This design was run with modified .lib files in place of the original ASAP7 PDK's. Gate delays, capacitances and power were changed (see the excerpt below), so these are not the results of the original ASAP7. The PDK's .lef, .gds and wire RC files are unchanged.

===== src/rtl/imm_gen_pipe_pkg.sv =====
// Shared opcode constants and format codes for the ID-stage immediate generator.
package imm_gen_pipe_pkg;

    localparam logic [6:0] R_TYPE      = 7'b0110011;
    localparam logic [6:0] I_TYPE      = 7'b0010011;
    localparam logic [6:0] LOAD_TYPE   = 7'b0000011;
    localparam logic [6:0] STORE_TYPE  = 7'b0100011;
    localparam logic [6:0] BRANCH_TYPE = 7'b1100011;
    localparam logic [6:0] JALR_TYPE   = 7'b1100111;
    localparam logic [6:0] LUI_TYPE    = 7'b0110111;
    localparam logic [6:0] AUIPC_TYPE  = 7'b0010111;
    localparam logic [6:0] JAL_TYPE    = 7'b1101111;

    typedef enum logic [2:0] {
        FMT_NONE = 3'd0,
        FMT_I    = 3'd1,
        FMT_S    = 3'd2,
        FMT_B    = 3'd3,
        FMT_U    = 3'd4,
        FMT_J    = 3'd5
    } fmt_e;

endpackage


===== src/rtl/imm_gen_pipe_decode.sv =====
// Combinational immediate decoder: opcode -> format, sign-extended immediate, illegal flag.
module imm_decode
    import imm_gen_pipe_pkg::*;
#(
    parameter int unsigned XLEN     = 32,
    parameter bit          SHIFT_BJ = 1'b1
) (
    input  logic [31:0]     instr_i,
    output logic [XLEN-1:0] imm_o,
    output logic [2:0]      fmt_o,
    output logic            illegal_o
);

    fmt_e fmt;

    always_comb begin
        imm_o     = '0;
        fmt       = FMT_NONE;
        illegal_o = 1'b0;
        case (instr_i[6:0])
            I_TYPE, LOAD_TYPE, JALR_TYPE: begin
                fmt   = FMT_I;
                imm_o = XLEN'($signed(instr_i[31:20]));
            end
            STORE_TYPE: begin
                fmt   = FMT_S;
                imm_o = XLEN'($signed({instr_i[31:25], instr_i[11:7]}));
            end
            BRANCH_TYPE: begin
                fmt = FMT_B;
                if (SHIFT_BJ)
                    imm_o = XLEN'($signed({instr_i[31], instr_i[7], instr_i[30:25],
                                           instr_i[11:8], 1'b0}));
                else
                    imm_o = XLEN'($signed({instr_i[31], instr_i[7], instr_i[30:25],
                                           instr_i[11:8]}));
            end
            LUI_TYPE, AUIPC_TYPE: begin
                fmt   = FMT_U;
                imm_o = XLEN'($signed({instr_i[31:12], 12'b0}));
            end
            JAL_TYPE: begin
                fmt = FMT_J;
                if (SHIFT_BJ)
                    imm_o = XLEN'($signed({instr_i[31], instr_i[19:12], instr_i[20],
                                           instr_i[30:21], 1'b0}));
                else
                    imm_o = XLEN'($signed({instr_i[31], instr_i[19:12], instr_i[20],
                                           instr_i[30:21]}));
            end
            R_TYPE: fmt = FMT_NONE;
            default: illegal_o = 1'b1;
        endcase
    end

    assign fmt_o = fmt;

endmodule


===== src/rtl/imm_gen_pipe.sv =====
// Pipelined immediate generator: decoder at the input, output register plus one
// skid entry so ready_o is purely registered and the stream never drops a result.
module imm_gen_pipe
    import imm_gen_pipe_pkg::*;
#(
    parameter int unsigned XLEN     = 32,
    parameter bit          SHIFT_BJ = 1'b1
) (
    input  logic            clk_i,
    input  logic            rst_i,
    input  logic            valid_i,
    output logic            ready_o,
    input  logic [31:0]     instr_i,
    output logic            valid_o,
    input  logic            ready_i,
    output logic [XLEN-1:0] imm_o,
    output logic [2:0]      fmt_o,
    output logic            illegal_o
);

    logic [XLEN-1:0] dec_imm;
    logic [2:0]      dec_fmt;
    logic            dec_ill;

    imm_decode #(
        .XLEN    (XLEN),
        .SHIFT_BJ(SHIFT_BJ)
    ) u_decode (
        .instr_i  (instr_i),
        .imm_o    (dec_imm),
        .fmt_o    (dec_fmt),
        .illegal_o(dec_ill)
    );

    logic            out_valid_q, out_valid_d;
    logic [XLEN-1:0] out_imm_q,   out_imm_d;
    logic [2:0]      out_fmt_q,   out_fmt_d;
    logic            out_ill_q,   out_ill_d;
    logic            skid_valid_q, skid_valid_d;
    logic [XLEN-1:0] skid_imm_q,  skid_imm_d;
    logic [2:0]      skid_fmt_q,  skid_fmt_d;
    logic            skid_ill_q,  skid_ill_d;

    logic accept;
    logic fire;

    assign accept = valid_i & ~skid_valid_q;
    assign fire   = out_valid_q & ready_i;

    always_comb begin
        out_valid_d  = out_valid_q;
        out_imm_d    = out_imm_q;
        out_fmt_d    = out_fmt_q;
        out_ill_d    = out_ill_q;
        skid_valid_d = skid_valid_q;
        skid_imm_d   = skid_imm_q;
        skid_fmt_d   = skid_fmt_q;
        skid_ill_d   = skid_ill_q;
        // A full skid entry implies ready_o=0, so no accept can coincide with its drain.
        if (!out_valid_q || fire) begin
            if (skid_valid_q) begin
                out_valid_d  = 1'b1;
                out_imm_d    = skid_imm_q;
                out_fmt_d    = skid_fmt_q;
                out_ill_d    = skid_ill_q;
                skid_valid_d = 1'b0;
            end else if (accept) begin
                out_valid_d = 1'b1;
                out_imm_d   = dec_imm;
                out_fmt_d   = dec_fmt;
                out_ill_d   = dec_ill;
            end else begin
                out_valid_d = 1'b0;
            end
        end else if (accept) begin
            skid_valid_d = 1'b1;
            skid_imm_d   = dec_imm;
            skid_fmt_d   = dec_fmt;
            skid_ill_d   = dec_ill;
        end
    end

    always_ff @(posedge clk_i) begin
        if (rst_i) begin
            out_valid_q  <= 1'b0;
            out_imm_q    <= '0;
            out_fmt_q    <= '0;
            out_ill_q    <= 1'b0;
            skid_valid_q <= 1'b0;
            skid_imm_q   <= '0;
            skid_fmt_q   <= '0;
            skid_ill_q   <= 1'b0;
        end else begin
            out_valid_q  <= out_valid_d;
            out_imm_q    <= out_imm_d;
            out_fmt_q    <= out_fmt_d;
            out_ill_q    <= out_ill_d;
            skid_valid_q <= skid_valid_d;
            skid_imm_q   <= skid_imm_d;
            skid_fmt_q   <= skid_fmt_d;
            skid_ill_q   <= skid_ill_d;
        end
    end

    assign ready_o   = ~skid_valid_q;
    assign valid_o   = out_valid_q;
    assign imm_o     = out_imm_q;
    assign fmt_o     = out_fmt_q;
    assign illegal_o = out_ill_q;

endmodule


===== config.mk =====
export PLATFORM = asap7
export DESIGN_NAME = imm_gen_pipe
export DESIGN_NICKNAME = d
export VERILOG_FILES = /design/src/rtl/imm_gen_pipe_pkg.sv /design/src/rtl/imm_gen_pipe_decode.sv /design/src/rtl/imm_gen_pipe.sv
export SDC_FILE = /design/constraint.sdc
export NUM_CORES = 1
export LEC_CHECK = 0
export BUFFER_PORTS_ARGS = -buffer_cell BUFx3_ASAP7_75t_R
export CAP_MARGIN = 20
export CORE_UTILIZATION = 58
export CORNER = WC
export CTS_BUF_LIST = BUFx8_ASAP7_75t_R
export DETAILED_ROUTE_END_ITERATION = 8
export PLACE_DENSITY = 0.83
export RECOVER_POWER = 50
export SLEW_MARGIN = 10
export SYNTH_ARGS = -nofsm -noshare
export SYNTH_HDL_FRONTEND = slang
export SYNTH_SLANG_ARGS = --single-unit
export WC_NLDM_LIB_FILES = /design/modified/asap7sc7p5t_AO_RVT_SS_nldm_211120.lib /design/modified/asap7sc7p5t_INVBUF_RVT_SS_nldm_220122.lib /design/modified/asap7sc7p5t_OA_RVT_SS_nldm_211120.lib /design/modified/asap7sc7p5t_SIMPLE_RVT_SS_nldm_211120.lib /design/modified/asap7sc7p5t_SEQ_RVT_SS_nldm_220123.lib

===== constraint.sdc =====
# times in ps, capacitances in fF
create_clock -name clk_i -period 640 [get_ports clk_i]
set_input_delay 96 -clock clk_i [delete_from_list [all_inputs] [get_ports clk_i]]
set_output_delay 96 -clock clk_i [all_outputs]
set_load 2 [all_outputs]

===== asap7_excerpts/config.mk =====
# Excerpt of asap7/config.mk
# The design's config.mk overrides what is set with ?=.
export DONT_USE_CELLS          = *x1p*_ASAP7* *xp*_ASAP7*
export DONT_USE_CELLS          += SDF* ICG*
export IO_PLACER_H             ?= M4
export IO_PLACER_V             ?= M5
export MIN_ROUTING_LAYER       ?= M2
export MIN_CLK_ROUTING_LAYER   ?= M4
export MAX_ROUTING_LAYER       ?= M7

===== asap7_excerpts/tech.lef =====
# Excerpt of asap7/lef/asap7_tech_1x_201209.lef
LAYER M2
  TYPE ROUTING ;
  DIRECTION HORIZONTAL ;
  WIDTH 0.018 ;
  PITCH 0.045 0.036 ;
END M2
LAYER M3
  TYPE ROUTING ;
  DIRECTION VERTICAL ;
  PITCH 0.036 ;
  WIDTH 0.018 ;
END M3
LAYER M4
  TYPE ROUTING ;
  DIRECTION HORIZONTAL ;
  PITCH 0.048 ;
  WIDTH 0.024 ;
END M4
LAYER M5
  TYPE ROUTING ;
  DIRECTION VERTICAL ;
  PITCH 0.048 ;
  WIDTH 0.024 ;
END M5
LAYER M6
  TYPE ROUTING ;
  DIRECTION HORIZONTAL ;
  PITCH 0.064 ;
  WIDTH 0.032 ;
END M6
LAYER M7
  TYPE ROUTING ;
  DIRECTION VERTICAL ;
  PITCH 0.064 ;
  WIDTH 0.032 ;
  TYPE ROUTING ;
  DIRECTION VERTICAL ;
END M7
# Excerpt of asap7/lef/asap7sc7p5t_28_R_1x_220121a.lef
SITE asap7sc7p5t
  CLASS CORE ;
  SIZE 0.054 BY 0.270 ;
END asap7sc7p5t

===== asap7_excerpts/setRC.tcl =====
# Excerpt of asap7/setRC.tcl
# kohm/um and fF/um, for estimates until the routed wires are extracted.
set_layer_rc -layer M2 -resistance 4.62311E-02 -capacitance 1.84542E-01
set_layer_rc -layer M3 -resistance 3.63251E-02 -capacitance 1.53955E-01
set_layer_rc -layer M4 -resistance 2.03083E-02 -capacitance 1.89434E-01
set_layer_rc -layer M5 -resistance 1.93005E-02 -capacitance 1.71593E-01
set_layer_rc -layer M6 -resistance 1.18619E-02 -capacitance 1.76146E-01
set_layer_rc -layer M7 -resistance 1.25311E-02 -capacitance 1.47030E-01
set_wire_rc -signal -resistance 3.23151E-02 -capacitance 1.73323E-01
set_wire_rc -clock -resistance 5.13971E-02 -capacitance 1.44549E-01

===== asap7_excerpts/modified/cells.lib =====
/* Modified .lib (not the original ASAP7 values) */
/* An excerpt, not the whole library; the values are the modified ones that the flow read. It holds,
   for a selection of cell families, the type with the most instances after synthesis (run 1). Some
   cells of the worst setup path after synthesis (run 1) are included. Delay tables are given for
   some arcs of that path, cut to the rows and columns near its slews and loads. Of an arc's
   conditions, only those that set its delay on the path are kept. Further tables are examples, with
   their first few index points only. All files have the units and conditions of the first.
   Everything else is left out. */
/* /design/modified/asap7sc7p5t_AO_RVT_SS_nldm_211120.lib (modified) */
library (asap7sc7p5t_AO_RVT_SS_nldm_211120) {
  delay_model : table_lookup;
  capacitive_load_unit (1,ff);
  leakage_power_unit : "1pW";
  time_unit : "1ps";
  voltage_unit : "1V";
  nom_voltage : 0.63;
  lu_table_template (delay_template_7x7_x1) {
    variable_1 : input_net_transition;
    variable_2 : total_output_net_capacitance;
  }
  power_lut_template (power_template_7x7_x1) {
    variable_1 : input_transition_time;
    variable_2 : total_output_net_capacitance;
  }
  cell (AO21x1_ASAP7_75t_R) {
    area : 0.08748;
    leakage_power () {
      value : 1196.68;
    }
    pin (Y) {
      direction : output;
      function : "(A1 * A2) + (B)";
      max_capacitance : 46.08;
      timing () {
        related_pin : "A1";
        timing_sense : positive_unate;
        timing_type : combinational;
        cell_rise (delay_template_7x7_x1) {
          index_1 ("5, 10, 20");
          index_2 ("0.72, 1.44");
          values ( \
            "42.9282, 52.063", \
            "45.125, 54.2652", \
            "49.3738, 58.4544" \
          );
        }
      }
      internal_power () {
        related_pin : "B";
        when : "(!A1 * !A2)";
        rise_power (power_template_7x7_x1) {
          index_1 ("5, 10");
          index_2 ("0.72, 1.44");
          values ( \
            "0.134585, 0.139", \
            "0.130686, 0.135272" \
          );
        }
      }
    }
    pin (A1) {
      direction : input;
      capacitance : 0.360154;
      rise_capacitance : 0.360154;
      fall_capacitance : 0.354942;
    }
    pin (A2) {
      direction : input;
      capacitance : 0.369776;
      rise_capacitance : 0.36961;
      fall_capacitance : 0.369776;
    }
    pin (B) {
      direction : input;
      capacitance : 0.370399;
      rise_capacitance : 0.367739;
      fall_capacitance : 0.370399;
    }
  }
}
/* /design/modified/asap7sc7p5t_INVBUF_RVT_SS_nldm_220122.lib (modified) */
library (asap7sc7p5t_INVBUF_RVT_SS_nldm_211120) {
  lu_table_template (delay_template_7x7_x1) {
    variable_1 : input_net_transition;
    variable_2 : total_output_net_capacitance;
  }
  power_lut_template (power_template_7x7_x1) {
    variable_1 : input_transition_time;
    variable_2 : total_output_net_capacitance;
  }
  cell (BUFx2_ASAP7_75t_R) {
    area : 0.0729;
    leakage_power () {
      value : 848.655;
    }
    pin (Y) {
      direction : output;
      function : "A";
      max_capacitance : 92.16;
      timing () {
        related_pin : "A";
        timing_sense : positive_unate;
        timing_type : combinational;
        cell_rise (delay_template_7x7_x1) {
          index_1 ("10, 20, 40");
          index_2 ("1.44, 2.88");
          values ( \
            "38.9302, 46.8059", \
            "44.2476, 52.0522", \
            "54.319, 62.1539" \
          );
        }
      }
      internal_power () {
        related_pin : "A";
        rise_power (power_template_7x7_x1) {
          index_1 ("5, 10");
          index_2 ("1.44, 2.88, 5.76");
          values ( \
            "0.184861, 0.193281, 0.19987", \
            "0.182305, 0.190443, 0.197103" \
          );
        }
      }
    }
    pin (A) {
      direction : input;
      capacitance : 0.51663;
      rise_capacitance : 0.51663;
      fall_capacitance : 0.516502;
    }
  }
  cell (INVx1_ASAP7_75t_R) {
    area : 0.04374;
    leakage_power () {
      value : 275.792;
    }
    pin (Y) {
      direction : output;
      function : "!A";
      max_capacitance : 46.08;
      timing () {
        related_pin : "A";
        timing_sense : negative_unate;
        timing_type : combinational;
        cell_fall (delay_template_7x7_x1) {
          index_1 ("80, 160");
          index_2 ("1.44, 2.88");
          values ( \
            "37.7382, 51.5125", \
            "51.3277, 70.3081" \
          );
        }
      }
    }
    pin (A) {
      direction : input;
      capacitance : 0.549828;
      rise_capacitance : 0.549828;
      fall_capacitance : 0.549206;
    }
  }
}
/* /design/modified/asap7sc7p5t_OA_RVT_SS_nldm_211120.lib (modified) */
library (asap7sc7p5t_OA_RVT_SS_nldm_211120) {
  lu_table_template (delay_template_7x7_x1) {
    variable_1 : input_net_transition;
    variable_2 : total_output_net_capacitance;
  }
  cell (OA211x2_ASAP7_75t_R) {
    area : 0.11664;
    pin (Y) {
      direction : output;
      function : "(A1 * B * C) + (A2 * B * C)";
      max_capacitance : 92.16;
      timing () {
        related_pin : "B";
        timing_sense : positive_unate;
        timing_type : combinational;
        when : "(A1 * !A2 * C)";
        cell_rise (delay_template_7x7_x1) {
          index_1 ("20, 40");
          index_2 ("1.44, 2.88");
          values ( \
            "59.6331, 68.69", \
            "66.838, 75.867" \
          );
        }
      }
    }
    pin (A1) {
      direction : input;
      capacitance : 0.334863;
      rise_capacitance : 0.33304;
      fall_capacitance : 0.334863;
    }
    pin (A2) {
      direction : input;
      capacitance : 0.356238;
      rise_capacitance : 0.356238;
      fall_capacitance : 0.355905;
    }
    pin (B) {
      direction : input;
      capacitance : 0.270057;
      rise_capacitance : 0.270057;
      fall_capacitance : 0.266352;
    }
    pin (C) {
      direction : input;
      capacitance : 0.277615;
      rise_capacitance : 0.277615;
      fall_capacitance : 0.272519;
    }
  }
  cell (OA21x2_ASAP7_75t_R) {
    area : 0.10206;
    leakage_power () {
      value : 898.445;
    }
    pin (Y) {
      direction : output;
      function : "(A1 * B) + (A2 * B)";
      max_capacitance : 92.16;
    }
    pin (A1) {
      direction : input;
      capacitance : 0.379624;
      rise_capacitance : 0.376165;
      fall_capacitance : 0.379624;
    }
    pin (A2) {
      direction : input;
      capacitance : 0.401764;
      rise_capacitance : 0.401764;
      fall_capacitance : 0.401187;
    }
    pin (B) {
      direction : input;
      capacitance : 0.39339;
      rise_capacitance : 0.39339;
      fall_capacitance : 0.388905;
    }
  }
}
/* /design/modified/asap7sc7p5t_SIMPLE_RVT_SS_nldm_211120.lib (modified) */
library (asap7sc7p5t_SIMPLE_RVT_SS_nldm_211120) {
  lu_table_template (delay_template_7x7_x1) {
    variable_1 : input_net_transition;
    variable_2 : total_output_net_capacitance;
  }
  cell (AND3x1_ASAP7_75t_R) {
    area : 0.08748;
    leakage_power () {
      value : 919.758;
    }
    pin (Y) {
      direction : output;
      function : "(A * B * C)";
      max_capacitance : 46.08;
      timing () {
        related_pin : "A";
        timing_sense : positive_unate;
        timing_type : combinational;
        cell_rise (delay_template_7x7_x1) {
          index_1 ("5, 10");
          index_2 ("0.72, 1.44, 2.88");
          values ( \
            "35.5993, 42.0753, 53.3103", \
            "36.9431, 43.3809, 54.648" \
          );
        }
      }
    }
    pin (A) {
      direction : input;
      capacitance : 0.427961;
      rise_capacitance : 0.426696;
      fall_capacitance : 0.427961;
    }
    pin (B) {
      direction : input;
      capacitance : 0.398684;
      rise_capacitance : 0.398684;
      fall_capacitance : 0.391548;
    }
    pin (C) {
      direction : input;
      capacitance : 0.398068;
      rise_capacitance : 0.398068;
      fall_capacitance : 0.389552;
    }
  }
  cell (NAND2x1_ASAP7_75t_R) {
    area : 0.08748;
    leakage_power () {
      value : 469.154;
    }
    pin (Y) {
      direction : output;
      function : "(!A) + (!B)";
      max_capacitance : 46.08;
      timing () {
        related_pin : "B";
        timing_sense : negative_unate;
        timing_type : combinational;
        cell_rise (delay_template_7x7_x1) {
          index_1 ("40, 80, 160");
          index_2 ("0.72, 1.44, 2.88");
          values ( \
            "32.1166, 40.8489, 54.5193", \
            "42.7746, 54.644, 73.1494", \
            "57.3679, 73.7752, 99.4313" \
          );
        }
      }
    }
    pin (A) {
      direction : input;
      capacitance : 0.786164;
      rise_capacitance : 0.786164;
      fall_capacitance : 0.758557;
    }
    pin (B) {
      direction : input;
      capacitance : 0.785777;
      rise_capacitance : 0.785699;
      fall_capacitance : 0.785777;
    }
  }
  cell (NOR2x1_ASAP7_75t_R) {
    area : 0.08748;
    leakage_power () {
      value : 473.385;
    }
    pin (Y) {
      direction : output;
      function : "(!A * !B)";
      max_capacitance : 46.08;
      timing () {
        related_pin : "A";
        timing_sense : negative_unate;
        timing_type : combinational;
        cell_rise (delay_template_7x7_x1) {
          index_1 ("5, 10, 20");
          index_2 ("0.72, 1.44, 2.88");
          values ( \
            "20.4987, 27.3344, 40.8564", \
            "22.8979, 29.7843, 43.3619", \
            "27.0512, 33.989, 47.6493" \
          );
        }
      }
    }
    pin (A) {
      direction : input;
      capacitance : 0.930803;
      rise_capacitance : 0.903961;
      fall_capacitance : 0.930803;
    }
    pin (B) {
      direction : input;
      capacitance : 0.946097;
      rise_capacitance : 0.946097;
      fall_capacitance : 0.944392;
    }
  }
  cell (OR3x1_ASAP7_75t_R) {
    area : 0.08748;
    leakage_power () {
      value : 408.592;
    }
    pin (Y) {
      direction : output;
      function : "(A) + (B) + (C)";
      max_capacitance : 46.08;
    }
    pin (A) {
      direction : input;
      capacitance : 0.576638;
      rise_capacitance : 0.576638;
      fall_capacitance : 0.575861;
    }
    pin (B) {
      direction : input;
      capacitance : 0.536448;
      rise_capacitance : 0.529524;
      fall_capacitance : 0.536448;
    }
    pin (C) {
      direction : input;
      capacitance : 0.536995;
      rise_capacitance : 0.527614;
      fall_capacitance : 0.536995;
    }
  }
  cell (OR4x1_ASAP7_75t_R) {
    area : 0.10206;
    pin (Y) {
      direction : output;
      function : "(A) + (B) + (C) + (D)";
      max_capacitance : 46.08;
      timing () {
        related_pin : "A";
        timing_sense : positive_unate;
        timing_type : combinational;
        cell_fall (delay_template_7x7_x1) {
          index_1 ("20, 40, 80");
          index_2 ("0.72, 1.44, 2.88");
          values ( \
            "73.3174, 82.1432, 96.292", \
            "80.1345, 88.9461, 103.067", \
            "94.1686, 103.196, 117.542" \
          );
        }
      }
    }
    pin (A) {
      direction : input;
      capacitance : 0.581687;
      rise_capacitance : 0.581687;
      fall_capacitance : 0.578729;
    }
    pin (B) {
      direction : input;
      capacitance : 0.535374;
      rise_capacitance : 0.528655;
      fall_capacitance : 0.535374;
    }
    pin (C) {
      direction : input;
      capacitance : 0.531146;
      rise_capacitance : 0.522844;
      fall_capacitance : 0.531146;
    }
    pin (D) {
      direction : input;
      capacitance : 0.551193;
      rise_capacitance : 0.541056;
      fall_capacitance : 0.551193;
    }
  }
}
/* /design/modified/asap7sc7p5t_SEQ_RVT_SS_nldm_220123.lib (modified) */
library (asap7sc7p5t_SEQ_RVT_SS_nldm_220123) {
  lu_table_template (delay_template_7x7) {
    variable_1 : input_net_transition;
    variable_2 : total_output_net_capacitance;
  }
  power_lut_template (passive_power_template_7x1) {
    variable_1 : input_transition_time;
  }
  cell (DFFHQNx1_ASAP7_75t_R) {
    area : 0.2916;
    leakage_power () {
      value : 1951.91;
    }
    pin (QN) {
      direction : output;
      function : "IQN";
      max_capacitance : 46.08;
      timing () {
        related_pin : "CLK";
        timing_sense : non_unate;
        timing_type : rising_edge;
        cell_rise (delay_template_7x7) {
          index_1 ("5, 10, 20");
          index_2 ("1.44, 2.88, 5.76, 11.52");
          values ( \
            "114.802, 133.57, 165.237, 222.236", \
            "117.505, 136.282, 167.943, 224.946", \
            "123.018, 141.788, 173.462, 230.452" \
          );
        }
      }
    }
    pin (CLK) {
      direction : input;
      capacitance : 0.442172;
      rise_capacitance : 0.442101;
      fall_capacitance : 0.442172;
      internal_power () {
        when : "(!D * !QN)";
        fall_power (passive_power_template_7x1) {
          index_1 ("5, 10");
          values ( \
            "0.649875, 0.646847" \
          );
        }
      }
    }
    pin (D) {
      direction : input;
      capacitance : 0.519479;
      rise_capacitance : 0.519479;
      fall_capacitance : 0.51347;
    }
    ff (IQN,IQNN) {
      clocked_on : "CLK";
      next_state : "!D";
    }
  }
}

# results with the modified .lib
* Yosys cells after proc, flatten, opt, wreduce, memory -nomap -nowiden
Index checks and enable logic that the tools add are counted.
Storage, ports and cells: bits in registers 74, input port bits 36, output and inout bits 38, word-level logic and storage cells 41
Operators by class: muxes and demuxes 11, bitwise operators 4, equality and inequality tests 9, reductions and logical operators 9
Operators by type and width (count):
- 32-bit case mux with 5 select lines | 1
- 32-bit two-way mux | 2
- 7-bit by 6-bit == test with 1-bit output (second input constant) | 3
- 7-bit == test (second input constant) | 3
- 3-bit case mux with 5 select lines | 1
- 7-bit by 5-bit == test with 1-bit output (second input constant) | 2
- 9-bit OR reduction | 1
- 7-bit by 2-bit == test with 1-bit output (second input constant) | 1
- 3-bit two-way mux | 2
- 1-bit two-way mux | 5
- 2-bit AND reduction | 2
- 2-bit OR reduction | 2
- 3-bit OR reduction | 1
- 1-bit bitwise AND | 2
- 1-bit NOT | 2
- 2-bit nonzero test | 1
- 1-bit logical NOT | 1
- 1-bit logical OR | 1

* Depth between registers and ports, before layout
Gate-level depths: netlist (run 1).
depth after elaboration 5, mapped depth 8, gate-level depth less buffers 5

* Modules after synthesis
From an unflattened synthesis (run 1), not the netlist that was laid out.
Second synthesis, totals: cells, all modules 532, area total of the unflattened synthesis 63.175 µm²
Modules (own cells, without submodules):
- imm_gen_pipe | cells an instance 439, times used 1, area an instance 54.719 µm², sequential area each 21.578 µm²
- imm_decode | cells an instance 93, times used 1, area an instance 8.456 µm², sequential area each 0.000 µm²

* Worst setup path after synthesis (run 1)
Ideal clock, no wire load.
kind reg-to-reg, start point register skid_valid_q, end point register skid_imm_q[11], library setup time 43.4 ps, slack 27.1 ps, path buffers 3, clock period less this slack 612.9 ps, stages on the path, launching flop included 8, arrival time 569.5 ps, cells stage by stage DFFHQNx1 -> INVx1 -> OR4x1 -> BUFx2 -> BUFx2 -> NAND2x1 -> OA211x2 -> BUFx2
On the way: longest elaborated chain between the ends 3
Ends and longest elaborated chain:
- from (decl) | RTL line imm_gen_pipe.sv:39 | logic skid_valid_q, skid_valid_d;
- from (signal assigned) | RTL line imm_gen_pipe.sv:98 | skid_valid_q <= skid_valid_d;
- 1-bit NOT | RTL line imm_gen_pipe.sv:47 | assign accept = valid_i & ~skid_valid_q;
- 1-bit bitwise AND | RTL line imm_gen_pipe.sv:47
- 2-bit AND reduction (no source line)
- to (signal assigned) | RTL line imm_gen_pipe.sv:99 | skid_imm_q <= skid_imm_d;
- to (decl) | RTL line imm_gen_pipe.sv:40 | logic [XLEN-1:0] skid_imm_q, skid_imm_d;
No other way between the ends. A chain may end at the register's enable or synchronous reset.

* Final worst setup path (run 1)
start point register skid_valid_q, end point register skid_imm_q[30]
The elaborated chain is that of the path after synthesis.

* Use of the excerpt's cells after synthesis (run 1)
Instances and area:
- DFFHQNx1 | count 74, total area 21.578 µm²
- BUFx2 | count 58, total area 4.228 µm²
- INVx1 | count 53, total area 2.318 µm²
- AO21x1 | count 36, total area 3.149 µm²
- NAND2x1 | count 36, total area 3.149 µm²
- AND3x1 | count 32, total area 2.799 µm²
- OA21x2 | count 14, total area 1.429 µm²
- OR3x1 | count 14, total area 1.225 µm²
- OA211x2 | count 12, total area 1.400 µm²
- OR4x1 | count 8, total area 0.816 µm²
- NOR2x1 | count 6, total area 0.525 µm²
- types not in the excerpt (18) | count 85, total area 13.078 µm²
- all cells | count 428, total area 55.696 µm²

* Worst setup path after synthesis (run 1), arc by arc
Ideal clock, no wire load.
Launch: kind reg-to-reg, launch clock arrival 0.0 ps
Arc by arc:
- DFFHQNx1 | pins CLK -> QN, edge in and out rise -> rise, input slew 0.0 ps, fanout 4, output load 3.78 fF, arc delay 140.8 ps
- INVx1 | pins A -> Y, edge in and out rise -> fall, input slew 106.3 ps, fanout 5, output load 2.70 fF, arc delay 55.8 ps
- OR4x1 | pins A -> Y, edge in and out fall -> fall, input slew 60.5 ps, fanout 1, output load 0.52 fF, arc delay 84.8 ps
- BUFx2 | pins A -> Y, edge in and out fall -> fall, input slew 29.9 ps, fanout 10, output load 6.74 fF, arc delay 76.1 ps
- BUFx2 | pins A -> Y, edge in and out fall -> fall, input slew 59.7 ps, fanout 10, output load 4.94 fF, arc delay 82.9 ps
- NAND2x1 | pins B -> Y, edge in and out fall -> rise, input slew 48.5 ps, fanout 1, output load 0.27 fF, arc delay 28.5 ps
- OA211x2 | pins B -> Y, edge in and out rise -> rise, input slew 36.8 ps, fanout 1, output load 0.52 fF, arc delay 59.9 ps
- BUFx2 | pins A -> Y, edge in and out rise -> rise, input slew 23.1 ps, fanout 1, output load 0.52 fF, arc delay 40.8 ps
End of the path: arrival time 569.5 ps, data required time 596.6 ps, slack 27.1 ps

# results with the modified .lib
==> summary.md, run 1 <==
| Metric | Value |
|---|---|
| Syn Area/Cell | 0.1301 um^2 |
| Vias post-DR | around 4000 |
| Max Cap Viol | 0 |
| Area grow syn2layout | 11.70% |
| Post-layout min period | 602.0 ps |
| CTS H-tree depth | 3 |
| Grt total ovfl | 0 |
| Slew HR | 21.48% |
| Hold path start | instr_i[27] |
| Worst Reg-to-Reg Cells | 4 |
| Clock latency on the worst-skew pair | roughly 120 ps |
| Initial Util | 60.64% |
| Final hold viol count | 0 |
| Core Region | 91.85 um^2 |
| Routability cong. | 0.5498 |
| Simple-Gate Fraction of Synth Area | 18.09% |
| DIE WIDTH | around 12 um |
| Worst-Margin Slew | 251.3 ps |
| Highest routing layer actually used | M5 |
| # IOs | 74 |
| Worst R2R Setup Slack | 38 ps |
| Reg-to-reg startpoint | skid_valid_q |
| Fin crit share | between 90 and 100% |
| N_diodes | 0 |
| M4 Routed Length | between 100 and 150 um |
| CTS Buf Count | 9 |
| Layout fillers | about 490 |
| Largest family of logic cells by synthesized area | compound AO/OA/AOI/OAI gates |
| Clk buf depth | 2 |
| Mapped Cells | 428 |
| PD cells | 4963 nW/um^2 |
| Outcome | complete, no violations |
| Most frequent cells in the layout | 74 x DFFHQNx1, 52 x INVx1, 51 x BUFx2 |
| Cts-stage hold buffer count | 0 |
| First-pass GRT wire length | around 1800 um |
| Crit. End Element | flop |
| Pre-CTS setup slack | ~8.4 ps |
| Setup Skew | approximately 7 ps |
| CTS tree | built |
| HP Class | in2reg |
| CP max FO | 11 |
| Yosys cell types | 29 |
| Final WL | around 1100 um |
| Wl on M2 | roughly 420 um |
| Final nets | 501 |
| Reg2reg end | skid_imm_q[30] |
| Via/cell ratio | roughly 7.4 |
| Crit Path Class | reg2reg |
| Postcts setup bufs | 0 |
| Largest net degree at the start of global routing | 53 |
| CTS clk-pin slew, worst paths | 37 ps |
| Pins Over Slew Limit | 0 |
| Hold endpoint | skid_imm_q[7] |
| Drt first pass iters | 3 |
| Seq/Total Area, Yosys | 38.74% |
| Number of global-route vias before repair | 3681 |
| CTS Root Buffer Type | BUFx8 |
| Register area | 21.58 um^2 |
| Achievable frequency | about 1700 MHz |
| Hold slack | ~37 ps |
| Worst Path Arrival | 691 ps |
| Unrepaired setup endpoints after global routing | false |
| Multi-input combinational cell area | 27.06 um^2 |
| GRT Total Usage | 9.929% |
| M3 WL post-DR | 531 um |
| Mapped Area | between 50 and 60 um^2 |
| Adder-Cell Fraction of Synth Area | 0% |
| Hpwl dp | 793.2 um |
| Layout cell share with drive strength beyond 1 | 30.21% |
| Hold path depth | 2 |
| Xor/xnor share of the synthesized area | 0% |
| CTS Sinks | 74 |
| Buffers on Ports | 73 |
| Setup TNS | 0 ps |
| CTS-repair resized insts | 0 |
| Rows | 35 |
| DRC viols | 0 |
| WP data required | around 730 ps |
| Die height | 11.80 um |
| Most common cell after layout, fill and taps aside | DFFHQNx1 |
| Synthesized flop and latch total | 74 |
| DRT antenna net count | 0 |
| Die area | approximately 140 um^2 |
| Leakage power | around 400 nW |
| YS warnings | 1 |
| Compound-cell area share of the yosys netlist | 30.47% |
| Startpoint type of the worst setup path | flop |
| First DRT Iteration DRCs | 54 |
| Mapped Nets | between 400 and 500 |
| Worst setup margin | 38.05 ps |
| # setup viols final | 0 |
| Peak VDD IR | 1.849 mV |
| WL/cell | roughly 2.0 um |
## how the worst max path moves through the flow
stage	startpoint	to	slack [ps]
2_1_floorplan	skid_valid_q	skid_imm_q[11]	27
3_3_place_gp	instr_i[1]	imm_o[27]	29
3_5_place_dp	instr_i[1]	imm_o[22]	8
4_1_cts	valid_o	imm_o[24]	22
5_1_grt	skid_valid_q	skid_imm_q[22]	16
6_report	skid_valid_q	skid_imm_q[30]	38
## cells by family after synthesis
| kind of cell | count (synthesis) |
|---|---|
| buffers and inverters | 115 |
| flip-flops | 74 |
| AO/OA/AOI/OAI | 129 |
| AND/OR/NAND/NOR | 110 |
## synth_stat cells (all sizes together)
| library cell | n | area, um^2 |
|---|---|---|
| DFFHQN | 74 | 21.58 |
| BUF | 62 | 4.753 |
| INV | 53 | 2.318 |
| NAND2 | 37 | 3.295 |
| AO21 | 36 | 3.149 |
| AND3 | 32 | 2.799 |
| AOI211 | 22 | 3.849 |
| AOI221 | 19 | 3.878 |
| OA21 | 14 | 1.429 |
| OR3 | 14 | 1.225 |
| OA211 | 12 | 1.400 |
| AO32 | 10 | 1.166 |
| OR4 | 8 | 0.8165 |
| AO22 | 6 | 0.7873 |
| NOR2 | 6 | 0.5249 |
| AOI21 | 5 | 0.5832 |
| AND2 | 4 | 0.3499 |
| AND4 | 3 | 0.3208 |
| OAI21 | 3 | 0.3499 |
| AND5 | 2 | 0.2333 |
| OR5 | 2 | 0.2624 |
| AO221 | 1 | 0.1458 |
| AO31 | 1 | 0.2333 |
| NAND3 | 1 | 0.1604 |
| OR2 | 1 | 0.08748 |
## metrics by stage
stage / instances / power [mW] / utilization (%) / area [um^2]
finish: 540 / 0.3088 / 67.73 / 62.21
global route: 540 / 0.3151 / 67.73 / 62.21
CTS: 539 / 0.3106 / 68.21 / 62.65
detailed placement: 523 / 0.2173 / 65.86 / 60.49
global placement: 523 / 0.2168 / 65.86 / 60.49
floorplan: 428 / 0.2043 / - / 55.70
## report_power, final
group,switching (mW),internal [mW],total [mW]
Combinational,0.0174,0.0248,0.0425
Sequential,0.00255,0.165,0.167
Clock,0.0418,0.0573,0.0991
Total,0.0617,0.247,0.309
## critical path, stage by stage (launching register included)
cell      delay, ps
DFFHQNx1        162
INVx2            38
OR4x1           108
AOI21x1         147
AOI221x1        114
## flip-flops by register name, indices dropped and copies added (netlist names)
signal and count:
valid_o 1, skid_fmt_q 3, fmt_o 3, illegal_o 1, skid_ill_q 1, imm_o 32
skid_valid_q 1, skid_imm_q 32
## cell type report
cell class | count | area share (%)
Tap cell | 70 | 3.281
Clock buffer | 9 | 2.531
Sequential cell | 74 | 34.68
Clock inverter | 7 | 0.9374
Timing Repair Buffer | 88 | 11.32
Inverter | 53 | 3.750
Multi-Input combinational cell | 239 | 43.50
## metal layers
layer  vias to the layer above  track usage (%)
M7                           -                0
M6                           0                0
M5                           0            3.580
M4                          48            2.907
M3                         249            19.14
M2                        2152            23.00
M1                        1557                -
Note: power is estimated with default switching activity, not from simulation.
==> run 2, diff against run 1 <==
Settings changed: CORE_UTILIZATION 58 to 50, PLACE_DENSITY 0.83 to 0.74.
# results with the modified .lib
==> summary.md, run 2 (synthesized netlist as in run 1, its figures left out) <==
| Metric | Value |
|---|---|
| DRC viols | 0 (unchanged) |
| Critical Path Max Stage Delay | 143 ps (-19 ps) |
| Outcome | complete, no violations |
| Drt first pass iters | 4 (+1) |
| Routability cong. | 0.5475 (-0.42%) |
| N_diodes | 0 (unchanged) |
| First-pass GRT wire length | 1827 um (+1.9%) |
| Vias post-DR | 3944 (-1.5%) |
| DRT antenna net count | 0 (unchanged) |
| Instance count on the critical path | 6 (+2) |
| Most frequent cells in the layout | 74 x DFFHQNx1, 53 x INVx1, 50 x BUFx2 |
| Postcts setup bufs | 0 (unchanged) |
| Die area | 157.6 um^2 (+13%) |
| Post-layout min period | 592.1 ps (-9.882 ps) |
| Crit-path slowest cell | DFFHQNx1 |
| CTS tree | built |
| Initial Util | 51.82% (-8.8 points) |
| Crit. End Element | flop |
| Crit Path Class | reg2reg |
| CTS clk-pin slew, worst paths | 36 ps (about the same) |
| M4 Routed Length | 100 um (-12%) |
| Core Region | 107.5 um^2 (+17%) |
| Buffers on Ports | 73 (unchanged) |
| Die height | 12.55 um (+6.4%) |
| Via/cell ratio | 7.250 (-2.3%) |
| M3 WL post-DR | 587 um (+11%) |
| CTS-repair resized insts | 0 (unchanged) |
| Psw | 0.06086 mW (-1.4%) |
| Hold path start | instr_i[28] |
| Worst R2R Setup Slack | 48 ps (+10 ps) |
| WP data required | 706 ps (-22 ps) |
| CTS Buf Count | 9 (unchanged) |
| Final hold viol count | 0 (unchanged) |
| Leakage power | 395.6 nW (-0.29%) |
| Utilization after layout | 57.89% (-9.8 points) |
| CP max FO | 20 (+9) |
| Layout cell share with drive strength beyond 1 | 29.70% (-0.51 points) |
| CP bufs+invs | 1 (unchanged) |
| WL/cell | 2.090 um (+2.1%) |
| # IOs | 74 (unchanged) |
| Startpoint type of the worst setup path | flop |
| Wl on M2 | 413 um (-0.72%) |
| Area grow syn2layout | 11.73% (about the same) |
| Rows | 38 (+8.6%) |
| GRT Total Usage | 8.849% (-1.1 points) |
| Crit path max-delay family | compound AO/OA/AOI/OAI gates |
| Achievable frequency | 1689 MHz (+1.7%) |
| HP Class | in2reg |
| PD cells | 4948 nW/um^2 (-0.30%) |
| Clk buf depth | 2 (unchanged) |
| Cts-stage hold buffer count | 0 (unchanged) |
| Critical-path cell list | NOR2x1 > AOI21x1 > BUFx2 > AND3x1 > AO21x1 > AOI211x1 |
| Largest net degree at the start of global routing | 42 (-21%) |
| Total Power | 0.3079 mW (-0.28%) |
| CP Launch Point | valid_o |
| Reg power frac | 54.3% (+0.2 points) |
| Most common cell after layout, fill and taps aside | DFFHQNx1 |
| First DRT Iteration DRCs | 114 (+110%) |
| Number of global-route vias before repair | 3762 (+2.2%) |
| Clk pwr share | 31.8% (-0.3 points) |
| Setup Skew | 6.566 ps (-0.4209 ps) |
| # setup viols final | 0 (unchanged) |
| CTS Sinks | 74 (unchanged) |
| Slew HR | 20.94% (-0.54 points) |
| Reg-to-reg startpoint | valid_o |
| Worst Path Arrival | 659 ps (-32 ps) |
| Worst Reg-to-Reg Cells | 6 (+2) |
| CTS Root Buffer Type | BUFx8 |
| Reg2reg end | imm_o[27] |
| Final nets | 500 (-0.20%) |
| Layout fillers | 598 (+22%) |
| Worst-Margin Slew | 253.0 ps (+1.737 ps) |
| Pins Over Slew Limit | 0 (unchanged) |
| Setup TNS | 0 ps (unchanged) |
| Comb power frac | 13.9% (about the same) |
| DIE WIDTH | 12.55 um (+6.4%) |
| Clock latency on the worst-skew pair | 118 ps (about the same) |
| Hpwl dp | 825.4 um (+4.1%) |
| Max Cap Viol | 0 (unchanged) |
| Fin crit share | 92.51% (-1.5 points) |
| Switching share of power | 19.76% (-0.22 points) |
| Int Pwr | 0.2466 mW (about the same) |
| Final WL | 1137 um (+2.9%) |
| Unrepaired setup endpoints after global routing | false |
| CP Capture Point | imm_o[27] |
| Grt total ovfl | 0 (unchanged) |
| Peak VDD IR | 2.392 mV (+29%) |
| CTS H-tree depth | 3 (unchanged) |
## run 2: changes by cell type in the layout (fill, tap and decap cells not counted)
cell   change
INVx5      -2
BUFx3      +1
INVx6      +2
BUFx2      -1
INVx3      -1
BUFx5      -1
INVx2      -1
INVx1      +1
## run 2: cell type report
class / instances / area, um^2 / area share, %
clock buffers: 9 / 1.575 / 2.530
inverters: 53 / 2.318 / 3.725
well taps: 76 / 2.216 / 3.561
multi-input cells: 239 / 27.06 / 43.49
flip-flops and latches: 74 / 21.58 / 34.68
clock inverters: 6 / 0.5395 / 0.8669
repair buffers: 87 / 6.940 / 11.15
## run 2: per-layer routing
| metal | GRT usage, % | share of wire [%] | vias to the layer above |
|---|---|---|---|
| M1 | - | - | 1554 |
| M2 | 18.98 | 36 | 2117 |
| M3 | 18.49 | 52 | 226 |
| M4 | 2.687 | 8.8 | 47 |
| M5 | 2.824 | 3.2 | 0 |
| M6 | 0 | 0 | 0 |
| M7 | 0 | 0 | - |
## run 2: worst min path at each step
stage	endpoint	cells after the start	slack (ps)
after floorplan	fmt_o[1]	1	133
after global placement	skid_fmt_q[0]	2	140
final	skid_imm_q[8]	2	37
after detailed placement	skid_imm_q[17]	1	141
after CTS	skid_imm_q[7]	2	35
after global routing	skid_imm_q[7]	2	32
## run 2: power by group through the flow
| stage | clock network [mW] | logic, mW | registers, mW |
|---|---|---|---|
| floorplan | 0 | 0.0313 | 0.173 |
| global placement | 0 | 0.0440 | 0.173 |
| CTS | 0.0981 | 0.0444 | 0.167 |
| finish | 0.0978 | 0.0428 | 0.167 |
| global route | 0.102 | 0.0449 | 0.167 |
| detailed placement | 0 | 0.0443 | 0.173 |
## run 2: stage by stage
step	setup WS, ps	area, um^2	hold WS, ps	std cells
after floorplan	27.10	55.70	133.2	428
after global placement	19.09	60.57	140.5	528
after detailed placement	0.8959	60.57	141.3	528
after CTS	19.28	62.68	34.74	543
after global routing	23.54	62.23	32.05	544
final	47.93	62.23	37.30	544
## run 2: worst register-to-register path, stage delays in order, from the launching register on
cell and delay, ps:
DFFHQNx1 143, NOR2x1 62, AOI21x1 59, BUFx2 115, AND3x1 55, AO21x1 60, AOI211x1 47
==> run 3, diff against run 2 <==
Settings changed: PLACE_DENSITY 0.74 to 0.83.
# results with the modified .lib
==> summary.md, run 3 (synthesized netlist as in run 1, its figures left out) <==
| Metric | Value |
|---|---|
| Crit Path Class | reg2reg |
| Crit-path slowest cell | DFFHQNx2 |
| Layout fillers | 581 (-2.8%) |
| Initial Util | 51.82% (unchanged) |
| CTS Buf Count | 9 (unchanged) |
| Critical Path Max Stage Delay | 151 ps (+9 ps) |
| First DRT Iteration DRCs | 64 (-44%) |
| Most frequent cells in the layout | 73 x DFFHQNx1, 54 x INVx1, 51 x BUFx2 |
| Worst Reg-to-Reg Cells | 6 (unchanged) |
| Hold path depth | 2 (unchanged) |
| Most common cell after layout, fill and taps aside | DFFHQNx1 |
| CTS clk-pin slew, worst paths | 35 ps (about the same) |
| DRC viols | 0 (unchanged) |
| Critical-path cell list | BUFx2 > AOI21x1 > BUFx2 > AND3x1 > AO21x1 > AOI211x1 |
| Routability cong. | 0.5674 (+3.6%) |
| Final WL | 1133 um (-0.35%) |
| First-pass GRT wire length | 1817 um (-0.55%) |
| # IOs | 74 (unchanged) |
| DIE WIDTH | 12.55 um (unchanged) |
| Most frequent CP cell | BUFx2 |
| Fin crit share | 92.23% (-0.28 points) |
| Clk buf depth | 2 (unchanged) |
| Outcome | complete, no violations |
| Via/cell ratio | 7.310 (+0.83%) |
| CTS-repair resized insts | 0 (unchanged) |
| Leakage power | 400.3 nW (+1.2%) |
| CTS tree | built |
| Slew HR | 23.15% (+2.2 points) |
| Comb power frac | 13.9% (about the same) |
| # setup viols final | 0 (unchanged) |
| CP bufs+invs | 2 (+1) |
| CTS H-tree depth | 3 (unchanged) |
| CTS Sinks | 74 (unchanged) |
| Grt total ovfl | 0 (unchanged) |
| Setup Skew | 6.579 ps (+0.01325 ps) |
| PD cells | 4952 nW/um^2 (about the same) |
| WL/cell | 2.068 um (-1.1%) |
| Hpwl dp | 833 um (+0.92%) |
| Placed cells | 530 (+0.38%) |
| Unrepaired setup endpoints after global routing | false |
| Die height | 12.55 um (unchanged) |
| Instance count on the critical path | 6 (unchanged) |
| DRT antenna net count | 0 (unchanged) |
| Rows | 38 (unchanged) |
| Pins Over Slew Limit | 0 (unchanged) |
| Layout cell share with drive strength beyond 1 | 30.30% (+0.60 points) |
| Post-layout min period | 590.3 ps (-1.794 ps) |
| N_diodes | 0 (unchanged) |
| Setup TNS | 0 ps (unchanged) |
| HP Class | in2reg |
| Die area | 157.6 um^2 (unchanged) |
| Clk pwr share | 32.1% (+0.3 points) |
| CTS Root Buffer Type | BUFx8 |
| CP max FO | 16 (-20%) |
| WP data required | 707 ps (about the same) |
| Final non-filler cell total | 548 (+0.74%) |
| Core Region | 107.5 um^2 (unchanged) |
| Final hold viol count | 0 (unchanged) |
| Worst R2R Setup Slack | 50 ps (+2 ps) |
| Psw | 0.05920 mW (-2.7%) |
| Peak VDD IR | 1.812 mV (-24%) |
| Max Cap Viol | 0 (unchanged) |
| Number of global-route vias before repair | 3750 (-0.32%) |
| Crit. End Element | flop |
| Buffers on Ports | 73 (unchanged) |
| Achievable frequency | 1694 MHz (+0.30%) |
| Worst-Margin Slew | 245.9 ps (-7.068 ps) |
| Worst Path Arrival | 657 ps (-2 ps) |
| Vias post-DR | 4006 (+1.6%) |
| Startpoint type of the worst setup path | flop |
| Clock latency on the worst-skew pair | 118 ps (about the same) |
| GRT Total Usage | 8.706% (-0.14 points) |
| Final nets | 503 (+0.60%) |
| Area grow syn2layout | 12.49% |
| Largest net degree at the start of global routing | 53 (+26%) |
| Utilization after layout | 58.29% (+0.39 points) |
| Int Pwr | 0.2506 mW (+1.6%) |
| Reg power frac | 54.0% (-0.3 points) |
| Switching share of power | 19.08% (-0.68 points) |
| Drt first pass iters | 3 (-1) |
| Crit path max-delay family | buffers and inverters |
run 3: path summary, 6_finish.rpt:
check                    start              to
setup / recovery  skid_valid_q       imm_o[22]
hold / removal     instr_i[30]  skid_imm_q[10]
hold reg to reg       fmt_o[1]        fmt_o[1]
setup reg to reg  skid_valid_q       imm_o[22]
run 3: timing repair:
item,in CTS,in global routing
pin swaps,0,0
hold buffers,0,0
endpoints found under the setup margin,3,7
setup buffers,1,1
run 3: final cells by class:
| type | instances | area (um^2) | area share (%) |
|---|---|---|---|
| Timing Repair Buffer | 90 | 7.275 | 11.61 |
| Tap cell | 76 | 2.216 | 3.537 |
| Multi-Input combinational cell | 239 | 27.06 | 43.19 |
| Clock inverter | 6 | 0.4374 | 0.6982 |
| Inverter | 53 | 2.318 | 3.700 |
| Sequential cell | 74 | 21.59 | 34.47 |
| Clock buffer | 10 | 1.750 | 2.793 |
run 3: stage by stage:
step	setup WS, ps	power (mW)	hold WS, ps	instance area, um^2
after global routing	28.44	0.3161	33.48	62.65
after global placement	21.71	0.2173	138.8	60.74
after floorplan	27.10	0.2043	133.2	55.70
after CTS	24.62	0.3119	35.73	63.07
after detailed placement	-2.619	0.2179	136.9	60.74
final	49.73	0.3102	37.72	62.65
run 3: power groups by stage:
stage,combinational (mW),clock (mW),sequential (mW)
after global placement,0.0439,0,0.173
after detailed placement,0.0443,0,0.174
after CTS,0.0446,0.0998,0.167
after global routing,0.0450,0.104,0.168
final,0.0431,0.0997,0.167
after floorplan,0.0313,0,0.173
run 3: metal layers:
layer / global-route usage [%] / vias to the layer above / wire length, um
M1: - / 1561 / -
M2: 19.73 / 2160 / 427
M5: 2.774 / 0 / 32
M4: 2.416 / 42 / 103
M3: 17.49 / 243 / 569
M6: 0 / 0 / 0
M7: 0 / - / 0
